$ cat src/rtl/register_write_arbiter.sv
// Arbiter for a shared register write port: IDLE/OWN FSM, hold-limited ownership, one-cycle turnaround.
// Define ARB_ROUND_ROBIN_EN for round-robin selection; the default build uses fixed priority (0 highest).
module register_write_arbiter #(
    parameter int unsigned MAX_HOLD = 4
) (
    input  logic       clk,
    input  logic       rst,
    input  logic [3:0] request,
    output logic [3:0] grant,
    output logic [1:0] grant_index,
    output logic       grant_enable,
    output logic       busy,
    output logic       timeout_flag
);

    localparam int unsigned CNT_W = 4;
    localparam logic [CNT_W-1:0] HOLD_LAST = CNT_W'(MAX_HOLD - 1);

    typedef enum logic {
        IDLE = 1'b0,
        OWN  = 1'b1
    } state_t;

    state_t           state;
    logic [1:0]       owner;
    logic [CNT_W-1:0] hold_cnt;
    logic [1:0]       winner_c;
    logic             rel_vol_c;
    logic             rel_forced_c;

`ifdef ARB_ROUND_ROBIN_EN
    logic [1:0] ptr;

    // First requester at or above the pointer, wrapping around
    always_comb begin
        logic       found;
        logic [1:0] idx;
        winner_c = ptr;
        found    = 1'b0;
        for (int k = 0; k < 4; k++) begin
            idx = ptr + 2'(k);
            if (!found && request[idx]) begin
                winner_c = idx;
                found    = 1'b1;
            end
        end
    end
`else
    // Lowest requesting index wins
    always_comb begin
        winner_c = 2'd0;
        for (int k = 3; k >= 0; k--) begin
            if (request[k]) begin
                winner_c = 2'(k);
            end
        end
    end
`endif

    assign rel_vol_c    = !request[owner];
    assign rel_forced_c = (hold_cnt == HOLD_LAST);

    always_ff @(posedge clk or posedge rst) begin
        if (rst) begin
            state        <= IDLE;
            owner        <= 2'd0;
            hold_cnt     <= '0;
            grant        <= 4'b0000;
            grant_index  <= 2'd0;
            grant_enable <= 1'b0;
            busy         <= 1'b0;
            timeout_flag <= 1'b0;
`ifdef ARB_ROUND_ROBIN_EN
            ptr          <= 2'd0;
`endif
        end else begin
            case (state)
                IDLE: begin
                    timeout_flag <= 1'b0;
                    if (request != 4'b0000) begin
                        state        <= OWN;
                        owner        <= winner_c;
                        hold_cnt     <= '0;
                        grant        <= 4'b0001 << winner_c;
                        grant_index  <= winner_c;
                        grant_enable <= 1'b1;
                        busy         <= 1'b1;
                    end else begin
                        grant        <= 4'b0000;
                        grant_index  <= 2'd0;
                        grant_enable <= 1'b0;
                        busy         <= 1'b0;
                    end
                end
                OWN: begin
                    if (rel_vol_c || rel_forced_c) begin
                        // Voluntary release takes precedence over timeout when both occur
                        state        <= IDLE;
                        hold_cnt     <= '0;
                        grant        <= 4'b0000;
                        grant_index  <= 2'd0;
                        grant_enable <= 1'b0;
                        busy         <= 1'b0;
                        timeout_flag <= rel_forced_c && !rel_vol_c;
`ifdef ARB_ROUND_ROBIN_EN
                        ptr          <= owner + 2'd1;
`endif
                    end else begin
                        hold_cnt     <= hold_cnt + CNT_W'(1);
                        timeout_flag <= 1'b0;
                    end
                end
                default: begin
                    state        <= IDLE;
                    hold_cnt     <= '0;
                    grant        <= 4'b0000;
                    grant_index  <= 2'd0;
                    grant_enable <= 1'b0;
                    busy         <= 1'b0;
                    timeout_flag <= 1'b0;
                end
            endcase
        end
    end

endmodule

$ cat config.mk
export PLATFORM = ihp-sg13g2
export DESIGN_NAME = register_write_arbiter
export DESIGN_NICKNAME = d
export VERILOG_FILES = /design/src/rtl/register_write_arbiter.sv
export SDC_FILE = /design/constraint.sdc
export NUM_CORES = 1
export LEC_CHECK = 0
export BUFFER_PORTS_ARGS = -buffer_cell sg13g2_buf_1
export CORE_AREA = 25 25 88 91
export DETAILED_ROUTE_END_ITERATION = 10
export DIE_AREA = 0 0 113 116
export GPL_ROUTABILITY_DRIVEN = 0
export PLACE_DENSITY = 0.55
export REMOVE_ABC_BUFFERS = 1
export SLEW_MARGIN = 20
export SYNTH_ARGS = -nofsm -noshare
export SYNTH_HDL_FRONTEND = slang
export SYNTH_SLANG_ARGS = --single-unit
$ cat constraint.sdc
create_clock -name clk -period 1.15 [get_ports clk]
set_input_delay 0.115 -clock clk [delete_from_list [all_inputs] [get_ports clk]]
set_output_delay 0.115 -clock clk [all_outputs]
set_load 0.005 [all_outputs]
$ cat ihp-sg13g2_excerpts/config.mk
# Some lines of ihp-sg13g2/config.mk
# The design's config.mk overrides what is set with ?=.
export DONT_USE_CELLS += \
sg13g2_lgcp_1 \
sg13g2_sighold \
sg13g2_slgcp_1 \
sg13g2_dfrbp_2
export IO_PLACER_V ?= Metal2
export IO_PLACER_H ?= Metal3
export MIN_ROUTING_LAYER    ?= Metal2
export MAX_ROUTING_LAYER    ?= Metal5
$ cat ihp-sg13g2_excerpts/tech.lef
# Some lines of ihp-sg13g2/lef/sg13g2_tech.lef
LAYER Metal2
  TYPE ROUTING ;
  DIRECTION VERTICAL ;
  PITCH 0.48 ;
  WIDTH 0.20 ;
END Metal2
LAYER Metal3
  TYPE ROUTING ;
  DIRECTION HORIZONTAL ;
  PITCH 0.42 ;
  WIDTH 0.20 ;
END Metal3
LAYER Metal4
  TYPE ROUTING ;
  DIRECTION VERTICAL ;
  PITCH 0.48 ;
  WIDTH 0.20 ;
END Metal4
LAYER Metal5
  TYPE ROUTING ;
  DIRECTION HORIZONTAL ;
  PITCH 0.42 ;
  WIDTH 0.20 ;
END Metal5
# Some lines of ihp-sg13g2/lef/sg13g2_stdcell.lef
SITE CoreSite
  CLASS CORE ;
  SIZE 0.48 BY 3.78 ;
END CoreSite
$ cat ihp-sg13g2_excerpts/setRC.tcl
# Some lines of ihp-sg13g2/setRC.tcl
# Resistance in kohm and capacitance in pF, per um of wire. Final timing uses extracted values instead.
set_layer_rc -layer Metal2 -resistance 2.53519E-03 -capacitance 1.69121E-04
set_layer_rc -layer Metal3 -resistance 1.54329E-03 -capacitance 1.82832E-04
set_layer_rc -layer Metal4 -resistance 6.31424E-04 -capacitance 1.66454E-04
set_layer_rc -layer Metal5 -resistance 6.84051E-04 -capacitance 8.57431E-05
set_wire_rc -signal -resistance 2.07259E-03 -capacitance 1.73072E-04
set_wire_rc -clock -resistance 2.48603E-03 -capacitance 1.44812E-04
$ cat ihp-sg13g2_excerpts/cells.lib
/* An excerpt, not the whole library; the values are those that the flow read. It holds, for a
   selection of cell families, the type with the most total area after synthesis of run 1. It also
   covers part of the worst setup path after layout of run 1. Delay tables are given for some arcs
   of that path. Of an arc's conditions, only those that set its delay on the path are kept. The
   other tables are samples, cut to their first index points. Everything else is left out. */
/* ihp-sg13g2/lib/sg13g2_stdcell_typ_1p20V_25C.lib */
library (sg13g2_stdcell_typ_1p20V_25C) {
  delay_model : table_lookup;
  capacitive_load_unit (1,pf);
  leakage_power_unit : "1pW";
  time_unit : "1ns";
  voltage_unit : "1V";
  nom_temperature : 25;
  nom_voltage : 1.2;
  operating_conditions (sg13g2_stdcell_typ_1p20V_25C) {
    process : 1;
    temperature : 25;
    voltage : 1.2;
  }
  power_lut_template (POWER_7x7ds1) {
    variable_1 : input_transition_time;
    variable_2 : total_output_net_capacitance;
  }
  lu_table_template (TIMING_DELAY_7x7ds1) {
    variable_1 : input_net_transition;
    variable_2 : total_output_net_capacitance;
  }
  power_lut_template (passive_POWER_7x1ds1) {
    variable_1 : input_transition_time;
  }
  cell (sg13g2_a21o_1) {
    area : 12.7008;
    cell_leakage_power : 158.296;
    pin (X) {
      direction : "output";
      function : "((A1*A2)+B1)";
      timing () {
        related_pin : "A2";
        timing_sense : positive_unate;
        timing_type : combinational;
        when : "!B1";
        cell_fall (TIMING_DELAY_7x7ds1) {
          index_1 ("0.0186, 0.0966, 0.174, 0.3294, 0.6408, 1.263, 2.5074");
          index_2 ("0.001, 0.0234, 0.039, 0.0648, 0.108, 0.18, 0.3");
          values ( \
            "0.100553, 0.165033, 0.201213, 0.259171, 0.355489, 0.515701, 0.782203", \
            "0.131804, 0.196942, 0.23306, 0.291116, 0.387456, 0.548023, 0.814058", \
            "0.153553, 0.220067, 0.256482, 0.31468, 0.411171, 0.57123, 0.837844", \
            "0.18601, 0.25557, 0.292401, 0.350942, 0.447564, 0.607951, 0.87445", \
            "0.229472, 0.306266, 0.343796, 0.40263, 0.499519, 0.660145, 0.926723", \
            "0.282862, 0.371853, 0.412092, 0.472445, 0.56862, 0.728643, 0.996356", \
            "0.351107, 0.459021, 0.503041, 0.567354, 0.664991, 0.826321, 1.09324" \
          );
        }
      }
      internal_power () {
        related_pin : "B1";
        rise_power (POWER_7x7ds1) {
          index_1 ("0.0186, 0.0966");
          index_2 ("0.001, 0.0234");
          values ( \
            "0.0061412, 0.0065501", \
            "0.00579136, 0.00613839" \
          );
        }
      }
    }
    pin (A1) {
      direction : "input";
      capacitance : 0.00271758;
    }
    pin (A2) {
      direction : "input";
      capacitance : 0.00280734;
    }
    pin (B1) {
      direction : "input";
      capacitance : 0.00263163;
    }
  }
  cell (sg13g2_buf_1) {
    area : 7.2576;
    pin (X) {
      direction : "output";
      function : "A";
      timing () {
        related_pin : "A";
        timing_sense : positive_unate;
        timing_type : combinational;
        cell_rise (TIMING_DELAY_7x7ds1) {
          index_1 ("0.0186, 0.0966, 0.174, 0.3294, 0.6408, 1.263, 2.5074");
          index_2 ("0.001, 0.0234, 0.039, 0.0648, 0.108, 0.18, 0.3");
          values ( \
            "0.0497009, 0.115315, 0.158891, 0.230819, 0.350969, 0.551218, 0.884669", \
            "0.0829743, 0.149228, 0.192875, 0.26469, 0.385024, 0.585176, 0.91895", \
            "0.103788, 0.170779, 0.214343, 0.286279, 0.406452, 0.606907, 0.940268", \
            "0.132908, 0.202704, 0.246186, 0.317797, 0.437829, 0.63809, 0.971759", \
            "0.172056, 0.249008, 0.292117, 0.363637, 0.483223, 0.683356, 1.01661", \
            "0.224761, 0.315172, 0.358203, 0.429152, 0.5489, 0.747993, 1.08054", \
            "0.295565, 0.406667, 0.45348, 0.525325, 0.64542, 0.845755, 1.1786" \
          );
        }
      }
    }
    pin (A) {
      direction : "input";
      capacitance : 0.00226339;
    }
  }
  cell (sg13g2_dfrbpq_1) {
    area : 48.9888;
    cell_leakage_power : 510.516;
    pin (Q) {
      direction : "output";
      function : "IQ";
    }
    pin (CLK) {
      direction : "input";
      capacitance : 0.00276968;
      internal_power () {
        rise_power (passive_POWER_7x1ds1) {
          index_1 ("0.0186, 0.0966, 0.174");
          values ( \
            "0.0110468, 0.0106605, 0.0106869" \
          );
        }
      }
    }
    pin (D) {
      direction : "input";
      capacitance : 0.00141962;
    }
    pin (RESET_B) {
      direction : "input";
      capacitance : 0.00508666;
    }
    ff (IQ,IQN) {
      clear : "RESET_B'";
      clocked_on : "CLK";
      next_state : "D";
    }
  }
  cell (sg13g2_mux2_1) {
    area : 18.144;
    pin (X) {
      direction : "output";
      function : "(!S*A0)+(S*A1)";
      timing () {
        related_pin : "S";
        timing_sense : negative_unate;
        timing_type : combinational;
        when : "(A0 * !A1)";
        cell_fall (TIMING_DELAY_7x7ds1) {
          index_1 ("0.0186, 0.0966, 0.174, 0.3294, 0.6408, 1.263, 2.5074");
          index_2 ("0.001, 0.0234, 0.039, 0.0648, 0.108, 0.18, 0.3");
          values ( \
            "0.138607, 0.204684, 0.240811, 0.299048, 0.395457, 0.555442, 0.821987", \
            "0.171992, 0.237997, 0.274246, 0.332492, 0.428918, 0.58914, 0.855724", \
            "0.193266, 0.259153, 0.295551, 0.353757, 0.450214, 0.610351, 0.876965", \
            "0.223782, 0.289763, 0.326061, 0.384371, 0.480781, 0.640974, 0.90745", \
            "0.268417, 0.334422, 0.370815, 0.429111, 0.525507, 0.685743, 0.952196", \
            "0.330238, 0.396961, 0.433315, 0.491585, 0.588106, 0.748273, 1.01484", \
            "0.412935, 0.481315, 0.517845, 0.576458, 0.672935, 0.833431, 1.0999" \
          );
        }
      }
    }
    pin (A0) {
      direction : "input";
      capacitance : 0.00278055;
    }
    pin (A1) {
      direction : "input";
      capacitance : 0.00288461;
    }
    pin (S) {
      direction : "input";
      capacitance : 0.00505031;
    }
  }
  cell (sg13g2_nor2b_1) {
    area : 9.072;
    cell_leakage_power : 130.258;
    pin (Y) {
      direction : "output";
      function : "!(A+!B_N)";
    }
    pin (A) {
      direction : "input";
      capacitance : 0.00292348;
    }
    pin (B_N) {
      direction : "input";
      capacitance : 0.00226593;
    }
  }
  cell (sg13g2_o21ai_1) {
    area : 9.072;
    cell_leakage_power : 126.64;
    pin (Y) {
      direction : "output";
      function : "!((A1+A2)*B1)";
    }
    pin (A1) {
      direction : "input";
      capacitance : 0.00337155;
    }
    pin (A2) {
      direction : "input";
      capacitance : 0.0033406;
    }
    pin (B1) {
      direction : "input";
      capacitance : 0.00320963;
    }
  }
}
# == Word level (Yosys, flattened, before mapping) ==
# Index checks and enable logic that the tools add are counted.
# Widths: inputs -> output; s select.
# op_classes
bitwise_logic,1
n_addsub,1
reduce_logical,5
order_cmp,1
shifts,1
mux,22
n_eq_ne,3
# op_table
op,count
$mux 4,4
$pmux 4 s2,2
$mux 2,6
$pmux 1 s2,3
$mux 1,5
$add 4x1->4 const B,1
$eq 4x2->1 const B,1
$pmux 2 s2,1
$reduce_bool 4->1,1
$shl 1x2->4 const A,1
$lt 2x3->1 const B,1
$bmux 1 s2,1
$ne 2x1->1 const B,1
$ne 2x2->1 const B,1
$reduce_and 2->1,1
$logic_and 1x1->1,1
$logic_not 1->1,1
$logic_or 1x1->1,1
$not 1->1,1
# word_totals
reg_bits,15
out_inout_bits,9
inputBits,6

# == Longest topological paths before layout ==
# Gate-level depths: netlist of run 1.
# depth
depth_word,7
mapped_depth,5
depth_no_buf,4

# == Worst setup path after synthesis of run 1 ==
# Ideal clock, no wire load.
# synth_timing
path_type,register -> register
start,register owner[1]
end,register busy
stages_incl_launch_ff,6
t_arrival_ns,0.734
setup_ns,0.119
setup_slack_ns,0.297
period_less_slack_ns,0.853
path_cell_list,dfrbpq_1 -> mux2_1 -> a22oi_1 -> buf_4 -> nor2_2 -> a21o_1
# synth_via
elab_chain_len,5
# synth_lines
element,line,text
from (decl),25,logic [1:0] owner;
from (signal assigned),82,owner <= winner_c;
$bmux 1 s2,60,assign rel_vol_c = !request[owner];
$mux 1 (not written as such),60,
$logic_not 1->1,60,
$logic_or 1x1->1,96,if (rel_vol_c || rel_forced_c) begin
$ne 2x1->1 (no source line),--,
to (signal assigned),71,busy <= 1'b0;
to (signal assigned),92,busy <= 1'b0;
to (signal assigned),103,busy <= 1'b0;
to (decl),12,"output logic busy,"
# No other way between the ends. The select of a mux whose other input is x is not followed.
# A chain may end at the register's enable or synchronous reset.

# == Worst setup path in the final report of run 1 ==
# layout_timing
start,register owner[1]
end,register hold_cnt[1]
# layout_via
elab_chain_len,6
# layout_lines
element,line,text
$bmux 1 s2,60,
$mux 1 (not written as such),60,
$logic_not 1->1,60,
$logic_or 1x1->1,96,
$mux 4,96,
$pmux 4 s2,77,case (state)
to (signal assigned),109,hold_cnt <= hold_cnt + CNT_W'(1);
to (decl),26,logic [CNT_W-1:0] hold_cnt;
# No other way between the ends. The select of a mux whose other input is x is not followed.

# == The excerpt's cells in the synthesized netlist of run 1 ==
# synth_cells_by_type
lib_cell,count,area_um2
dfrbpq_1,15,734.8
a21o_1,10,127.0
o21ai_1,10,90.7
nor2b_1,6,54.4
mux2_1,2,36.3
buf_1,1,7.3
other types (17),32,293.9
total,76,1344.4

# == Worst setup path after layout of run 1, arc by arc ==
# Loads are pin plus wire capacitance. Wire resistance can move a delay away from a plain table lookup.
# layout_launch
path_type,register -> register
launch_clock_arrival_ns,0.1827
# layout_arcs
lib_cell,arc,edges,input_wire_delay_ns,input_slew_ns,load_cap_pF,arc_delay_ns
dfrbpq_1,CLK->Q,rise->rise,0.0000,0.0522,0.0155,0.2150
mux2_1,S->X,rise->fall,0.0001,0.0713,0.0080,0.1817
a22oi_1,B1->Y,fall->rise,0.0000,0.0486,0.0131,0.1413
buf_1,A->X,rise->rise,0.0001,0.1447,0.0234,0.1624
o21ai_1,A2->Y,rise->fall,0.0003,0.1022,0.0036,0.0760
a21o_1,A2->X,fall->fall,0.0000,0.0498,0.0021,0.1164
# layout_path_end
t_arrival_ns,1.0759
t_required_ns,1.2177
setup_slack_ns,0.1417

==> results of run 1 <==
-- power breakdown --
group          internal (uW)  switching (uW)
Clock                   88.6             121
Sequential               904            59.4
Combinational            185             197
-- final timing paths --
check / startpoint / endpoint / depth (start not counted)
worst min register to register: grant[2] / grant[2] / 1
worst max register to register: owner[1] / hold_cnt[1] / 5
worst min-delay path: request[1] / grant[2] / 3
min in group asynchronous: rst / hold_cnt[2] / 2
worst max-delay path: owner[1] / hold_cnt[1] / 5
max in group asynchronous: rst / grant_index[1] / 3
-- routing by layer --
layer	track usage [%]	wire, um
Metal2	6.47	1170
Metal3	4.79	1070
Metal4	0	29
Metal5	0	0
-- flip-flops by register name (all words and copies together) (netlist names) --
name and flops:
owner 2, grant_index 2, state 1, busy 1, hold_cnt 4, grant 4
timeout_flag 1
-- layout make-up --
class	count	area (um^2)	area share, %
multi-input cells	50	535	35.2
flip-flops and latches	15	735	48.4
repair buffers	19	154	10.2
clock inverters	1	5.44	0.358
inverters	8	43.5	2.87
clock buffers	5	45.4	2.99
-- critical path: cells and delay by family, from the launching register on --
family          cells  cell delay (ps)
mux                 1              180
flops               1              210
compound gates      3              340
buf+inv             1              160
-- per-stage QoR --
step	utilization, %	hold WS (ps)
2_1_floorplan	-	242
3_3_place_gp	36.6	299
3_5_place_dp	36.6	300
4_1_cts	37.9	209
5_1_grt	37.9	213
6_report	37.9	216
-- cell families (layout without fill, tap and decap cells) --
logic type,count (synthesis),after routing,synth area share [%]
buffers and inverters,11,33,5.53
AO/OA/AOI/OAI,21,21,17.0
multiplexers,3,3,4.18
flip-flops,15,15,54.7
AND/OR/NAND/NOR,26,26,18.6
-- cells in the final DEF (no fill, tap or decap) --
| cell type | n |
|---|---|
| a21o_1 | 10 |
| a22oi_1 | 1 |
| and2_1 | 1 |
| buf_1 | 18 |
| buf_2 | 5 |
| buf_8 | 1 |
| dfrbpq_1 | 15 |
| inv_1 | 9 |
| mux2_1 | 2 |
| mux2_2 | 1 |
| nand2_1 | 2 |
| nand2b_1 | 1 |
| nand4_1 | 2 |
| nor2_1 | 6 |
| nor2_2 | 1 |
| nor2b_1 | 6 |
| nor3_1 | 2 |
| nor3_2 | 1 |
| nor4_1 | 1 |
| nor4_2 | 1 |
| o21ai_1 | 10 |
| or2_1 | 1 |
| or2_2 | 1 |
==> qor.yml, run 1 <==
p_leak_uw: 0.159
drt-initial-drc-count: 98
cts_setup_buffers: 0
grt_pass1_vias: 627
antenna_found_initial: 0
syn_area_um2: 1340
maxSlewViolCount: 0
n_fill_cell: 268
fanout_violations: 0
ys_seq_area_share_pct: 54.7
cts.sinks: 15
num_rows: 17
layoutNonFillerInstCount: 98
globalRouteTotalUtil_pct: 2.78
synth_area_leaders: "dfrbpq_1 (55%), a21o_1 (9.4%), o21ai_1 (6.7%)"
yosysWarnings: 1
taps: 0
slew_headroom_pct: 90.4
period_minus_slack_ps: 1010
worstMarginPinSlew_ps: 241
grt_overflow: 0
place_inst: 92
die_area_um2: 13100
power.density_nw_per_um2: 1020
drc_errors: 0
portBuffers: 14
synth.distinct_cells: 23
synthCells: 76
max_freq_ghz: 0.992
drive_gt1_share_pct: 11.2
critical_path.slowest_cell: "dfrbpq_1"
cts_made_buffers: 5
cts_root_buf: "buf_2"
clock_path_buffers: 2
p_total_uw: 1560
path_max_fanout: 6
ir_worst_vdd_mv: 5.60
drt_wl_total_um: 2270
final-setup-viol-count: 0
place_area_um2: 1470
dieWidth_um: 113
clock_latency_ps: 180
yosysTopAreaCellShare_pct: 54.7
ys.flop_type: "dfrbpq_1"
fp.dieH_um: 116
outcome: "finished clean"
grt_pass1_wl_um: 3820
postCtsResizedCells: 0
fin_tns_setup_ps: 0
ant_nets: 0
rrSetupSlack_ps: 140
critPathCaptureType: "flop"
dr.pass1.iters: 4
antennaDiodeCount: 0
place_ws_ps: 168
clk_pin_slew_ps: 50
start_kind: "flop"
setup_ws_ps: 142
path_cells: "mux2_1 > a22oi_1 > buf_1 > o21ai_1 > a21o_1"
wire_per_inst_um: 23.2
yosysMostFrequentCell: "dfrbpq_1"
worst-setup-path-type: "reg -> reg"
period_share_pct: 87.7
htree_levels: 2
yosys-top-cells-count: "dfrbpq_1 (15), a21o_1 (10), o21ai_1 (10)"
grt_max_degree: 9
avgSynthCellArea_um2: 17.7
rsz0062_at_grt: "no"
synth_seq_cells: 15
coreArea_um2: 4010
cap_violations: 0
crit_arrival_ps: 1080
layout.nets: 105
holdBufCountCts: 0
dpl.hpwl_um: 1730
cts_tree: "done"
yosysTopAreaCell: "dfrbpq_1"
min_path_type: "in -> reg"
io_pins: 15
routed-via-count: 586
via_per_inst: 5.98
cp.required_ps: 1220
hold_viol: 0
skew_ps: 7.55
start_util_pct: 33.5
finish.instance_area_um2: 1520
cp_slowest_stage_delay_ps: 210
area_growth_syn_to_layout_pct: 13.0
Note: power is estimated with default switching activity, not from simulation.
==> run 2: changes to the inputs <==
--- a/config.mk
+++ b/config.mk
@@ -6,11 +6,12 @@
 export NUM_CORES = 1
 export LEC_CHECK = 0
 export BUFFER_PORTS_ARGS = -buffer_cell sg13g2_buf_1
-export CORE_AREA = 25 25 88 91
+export CORE_AREA = 18 18 81 84
 export DETAILED_ROUTE_END_ITERATION = 10
-export DIE_AREA = 0 0 113 116
+export DIE_AREA = 0 0 99 102
 export GPL_ROUTABILITY_DRIVEN = 0
 export PLACE_DENSITY = 0.55
+export RECOVER_POWER = 25
 export REMOVE_ABC_BUFFERS = 1
 export SLEW_MARGIN = 20
 export SYNTH_ARGS = -nofsm -noshare
==> run 2 against run 1 <==
Compared with the run above:
- worst hold slack worse by 3.7 ps
- largest cell class unchanged
- highest routed layer unchanged
- non-clock buffer count is 2 lower
- global-route usage is 0.79 points higher
- flip-flop and latch count is the same
- clock skew decreased by 1.0 ps
- cell count down 2.0%
- power down 0.70%
- die area fell by 23%
==> qor.yml, run 2 (synthesized netlist as in run 1, its figures left out) <==
path_max_fanout: 7  # +1
top_regs: "grant x4, hold_cnt x4"
grt_pass1_vias: 647  # +3.2%
final-setup-viol-count: 0  # unchanged
maxSlewViolCount: 0  # unchanged
wl_metal3_um: 1010  # -6.0%
antenna_found_initial: 0  # unchanged
layout_common_cells: "buf_1 (17), dfrbpq_1 (15), o21ai_1 (10), a21o_1 (10), inv_1 (9)"
power.density_nw_per_um2: 1040  # +1.4%
wl_metal2_um: 1160  # -1.2%
taps: 0  # unchanged
postCtsResizedCells: 0  # unchanged
fin_tns_setup_ps: 0  # unchanged
p_total_uw: 1540  # -0.70%
n_fill_cell: 266  # -0.75%
start_util_pct: 33.5  # unchanged
ff2ff_path_depth: 5  # unchanged
grt_overflow: 0  # unchanged
dieWidth_um: 99  # -12%
drive_gt1_share_pct: 10.4  # -0.81 points
cts_tree: "done"
dpl.hpwl_um: 1670  # -3.5%
crit_arrival_ps: 1080  # about the same
grt_pass1_wl_um: 3790  # -0.76%
layout.nets: 103  # -1.9%
coreArea_um2: 4010  # unchanged
dr.pass1.iters: 5  # +1
globalRouteTotalUtil_pct: 3.57  # +0.79 points
layoutNonFillerInstCount: 96  # -2.0%
drt-initial-drc-count: 44  # -55%
place_area_um2: 1450  # -0.99%
finish.instance_area_um2: 1490  # -2.0%
r2r_end: "hold_cnt[2]"
hold_depth: 3  # unchanged
max_freq_ghz: 0.990  # -0.16%
start_kind: "flop"
fin_hold_ws_ps: 212  # -3.74 ps
clk_pin_slew_ps: 50  # about the same
skew_ps: 6.50  # -1.05 ps
critPathCaptureType: "flop"
cts_setup_buffers: 0  # unchanged
ir_worst_vdd_mv: 7.98  # +42%
p_leak_uw: 0.161  # +1.2%
drc_errors: 0  # unchanged
cts_root_buf: "buf_2"
portBuffers: 14  # unchanged
worst-setup-path-type: "reg -> reg"
die_area_um2: 10100  # -23%
period_minus_slack_ps: 1010  # +1.66 ps
rrSetupSlack_ps: 140  # about the same
wire_per_inst_um: 23.3  # +0.42%
clock_latency_ps: 190  # about the same
routed.top_layer: "Metal4"
hold_viol: 0  # unchanged
place_inst: 90  # -2.2%
fanout_violations: 0  # unchanged
htree_levels: 2  # unchanged
cp.required_ps: 1220  # about the same
area_growth_syn_to_layout_pct: 10.7
clock_path_buffers: 2  # unchanged
grt_max_degree: 9  # unchanged
cap_violations: 0  # unchanged
min_path_type: "in -> reg"
io_pins: 15  # unchanged
slew_headroom_pct: 90.8  # +0.41 points
antennaDiodeCount: 0  # unchanged
holdBufCountCts: 0  # unchanged
outcome: "finished clean"
rsz0062_at_grt: "no"
drt_wl_total_um: 2230  # -1.6%
num_rows: 17  # unchanged
routed-via-count: 576  # -1.7%
holdPathEnd: "grant[2]"
metal4WireLength_um: 71  # +140%
ant_nets: 0  # unchanged
fp.dieH_um: 102  # -12%
worstMarginPinSlew_ps: 230  # -10.3 ps
crit-reg2reg-launch: "owner[1]"
hold_start: "request[0]"
via_per_inst: 6.00  # +0.34%
period_share_pct: 87.8  # +0.14 points
cts.sinks: 15  # unchanged
final_common_cell: "buf_1"
cts_made_buffers: 5  # unchanged
==> run 2: cell types whose count changed in the layout (fill, tap and decap cells not counted), sizes merged <==
| cell | delta |
|---|---|
| buf | -2 |
==> run 2: cell type report <==
cell class	instances	area, um^2	share of cell area [%]
clock inverters	1	5.44	0.366
repair buffers	17	123	8.29
inverters	8	43.5	2.93
clock buffers	5	45.4	3.05
multi-input cells	50	535	36.0
flip-flops and latches	15	735	49.4
==> run 2: where the power goes <==
| group | internal (uW) | total, uW | switching, uW |
|---|---|---|---|
| Sequential | 904 | 973 | 69.1 |
| Combinational | 177 | 360 | 183 |
| Clock | 88.5 | 211 | 123 |
==> run 2: worst max path at each step <==
stage	cells after the start	slack (ps)	start	to
floorplan	4	210	owner[1]	busy
finish	5	140	owner[1]	hold_cnt[2]
detailed placement	5	160	owner[1]	hold_cnt[2]
CTS	5	150	owner[1]	hold_cnt[2]
global placement	5	190	owner[1]	hold_cnt[2]
global route	5	50	owner[1]	hold_cnt[2]
==> run 2: worst max-delay path: stages, from the launching register on <==
cell      delay (ps)
dfrbpq_1         220
mux2_1           190
a22oi_1          120
buf_1            170
o21ai_1           80
a21o_1           120
==> run 2: metal layers <==
metal	up-vias	GRT usage [%]
Metal2	252	8.70
Metal3	14	5.69
Metal5	-	0
Metal1	310	-
Metal4	0	0.188
==> run 2: through the flow <==
step / setup slack [ps] / utilization (%)
final: 140 / 37.1
after global routing: 53.8 / 37.1
after CTS: 147 / 37.5
after detailed placement: 160 / 36.2
after global placement: 191 / 36.2
after floorplan: 210 / -
==> run 3: changes to the inputs <==
--- a/config.mk
+++ b/config.mk
@@ -10,6 +10,7 @@
 export DETAILED_ROUTE_END_ITERATION = 10
 export DIE_AREA = 0 0 99 102
 export GPL_ROUTABILITY_DRIVEN = 0
+export MAX_ROUTING_LAYER = Metal4
 export PLACE_DENSITY = 0.55
 export RECOVER_POWER = 25
 export REMOVE_ABC_BUFFERS = 1
==> run 3 against run 2 <==
Compared with the run above:
- routed wire length about the same
- flip-flop and latch count unchanged
- first-iteration DRC count shrank 36%
- combinational power hardly changed
- clock power about the same
- maximum frequency is 0.39% lower
- power about the same
- non-clock buffer count stayed put
- clock skew hardly changed
- clock-buffer cell count did not move
- sequential power hardly changed
==> qor.yml, run 3 (synthesized netlist as in run 1, its figures left out) <==
outcome: "finished clean"
final_common_cell: "buf_1"
start_util_pct: 33.5  # unchanged
coreArea_um2: 4010  # unchanged
crit-reg2reg-launch: "owner[1]"
period_minus_slack_ps: 1010  # +3.92 ps
grt_overflow: 0  # unchanged
dieWidth_um: 99  # unchanged
path_max_fanout: 7  # unchanged
routed.top_layer: "Metal4"
switching_share_pct: 24.3  # about the same
io_pins: 15  # unchanged
fanout_violations: 0  # unchanged
top_regs: "grant x4, hold_cnt x4"
die_area_um2: 10100  # unchanged
clockPowerShare_pct: 13.7  # about the same
final-setup-viol-count: 0  # unchanged
critPathCaptureType: "flop"
hold_viol: 0  # unchanged
seqPwrFrac_pct: 62.9  # about the same
dpl.hpwl_um: 1670  # unchanged
drc_errors: 0  # unchanged
portBuffers: 14  # unchanged
postCtsResizedCells: 0  # unchanged
clock_latency_ps: 190  # about the same
via_per_inst: 6.05  # +0.87%
layout.nets: 103  # unchanged
n_fill_cell: 266  # unchanged
htree_levels: 2  # unchanged
p_sw_uw: 374  # about the same
p_int_uw: 1170  # about the same
area_growth_syn_to_layout_pct: 10.7  # unchanged
slew_headroom_pct: 90.8  # about the same
comb_power_share_pct: 23.3  # about the same
drt-initial-drc-count: 28  # -36%
rsz0062_at_grt: "no"
taps: 0  # unchanged
fin_hold_ws_ps: 210  # -2.26 ps
cap_violations: 0  # unchanged
skew_ps: 6.32  # -0.180 ps
ir_worst_vdd_mv: 7.98  # about the same
max_freq_ghz: 0.986  # -0.39%
cp.required_ps: 1220  # about the same
cp-startpoint: "owner[1]"
crit_arrival_ps: 1090  # about the same
antenna_found_initial: 0  # unchanged
layout_common_cells: "buf_1 (17), dfrbpq_1 (15), o21ai_1 (10), a21o_1 (10), inv_1 (9)"
clk_pin_slew_ps: 50  # about the same
num_rows: 17  # unchanged
power.density_nw_per_um2: 1040  # about the same
clock_path_buffers: 2  # unchanged
hold_start: "request[0]"
drive_gt1_share_pct: 10.4  # unchanged
cts_made_buffers: 5  # unchanged
grt_max_degree: 9  # unchanged
p_leak_uw: 0.161  # unchanged
min_path_type: "in -> reg"
start_kind: "flop"
maxSlewViolCount: 0  # unchanged
antennaDiodeCount: 0  # unchanged
worstMarginPinSlew_ps: 230  # -0.467 ps
holdBufCountCts: 0  # unchanged
drt_wl_total_um: 2230  # about the same
routed-via-count: 581  # +0.87%
cts_tree: "done"
grt_pass1_vias: 642  # -0.77%
fp.dieH_um: 102  # unchanged
metal4WireLength_um: 76  # +7.0%
period_share_pct: 88.2  # +0.34 points
globalRouteTotalUtil_pct: 4.94  # +1.4 points
fin_tns_setup_ps: 0  # unchanged
dr.pass1.iters: 4  # -1
cts.sinks: 15  # unchanged
cts_root_buf: "buf_2"
wl_metal3_um: 1010  # +0.40%
cts_setup_buffers: 0  # unchanged
ant_nets: 0  # unchanged
wire_per_inst_um: 23.2  # about the same
wl_metal2_um: 1140  # -1.0%
grt_pass1_wl_um: 3800  # +0.37%
worst-setup-path-type: "reg -> reg"
run 3: worst paths after layout:
kind | endpoint | slack (ps) | cells after the start
max | hold_cnt[2] | 140 | 5
min | grant[2] | 210 | 3
max reg2reg | hold_cnt[2] | 140 | 5
min reg2reg | grant[2] | 310 | 1
max in group asynchronous | owner[0] | 560 | 3
min in group asynchronous | busy | 290 | 2
run 3: critical path: stages, from the launching register on:
cell and delay [ps]:
dfrbpq_1 220, mux2_1 190, a22oi_1 120, buf_1 170, o21ai_1 80, a21o_1 120
run 3: final cells by class:
| class | instances | area [um^2] | area share, % |
|---|---|---|---|
| inverter | 8 | 43.5 | 2.93 |
| sequential | 15 | 735 | 49.4 |
| timing repair buffer | 17 | 123 | 8.29 |
| multi-input combinational | 50 | 535 | 36.0 |
| clock buffer | 5 | 45.4 | 3.05 |
| clock inverter | 1 | 5.44 | 0.366 |
run 3: stage by stage:
| step | cell area, um^2 | total power (uW) | utilization [%] | std cells | setup WS, ps |
|---|---|---|---|---|---|
| floorplan | 1310 | 1210 | - | 73 | 210 |
| global placement | 1450 | 1350 | 36.2 | 90 | 191 |
| detailed placement | 1450 | 1360 | 36.2 | 90 | 160 |
| CTS | 1500 | 1570 | 37.5 | 96 | 147 |
| global route | 1490 | 1650 | 37.1 | 96 | 53.8 |
| finish | 1490 | 1540 | 37.1 | 96 | 136 |
run 3: power by group through the flow:
stage	Clock (uW)	Sequential [uW]	Combinational [uW]
4_1_cts	219	975	372
3_3_place_gp	0	980	373
5_1_grt	244	989	417
3_5_place_dp	0	985	371
6_report	212	972	360
2_1_floorplan	0	985	230
run 3: routing by layer:
metal   vias to the layer above  GRT usage [%]
Metal1                      310              -
Metal2                      255           8.84
Metal3                       16           5.69
Metal4                        0         0.0940
Metal5                        -              -
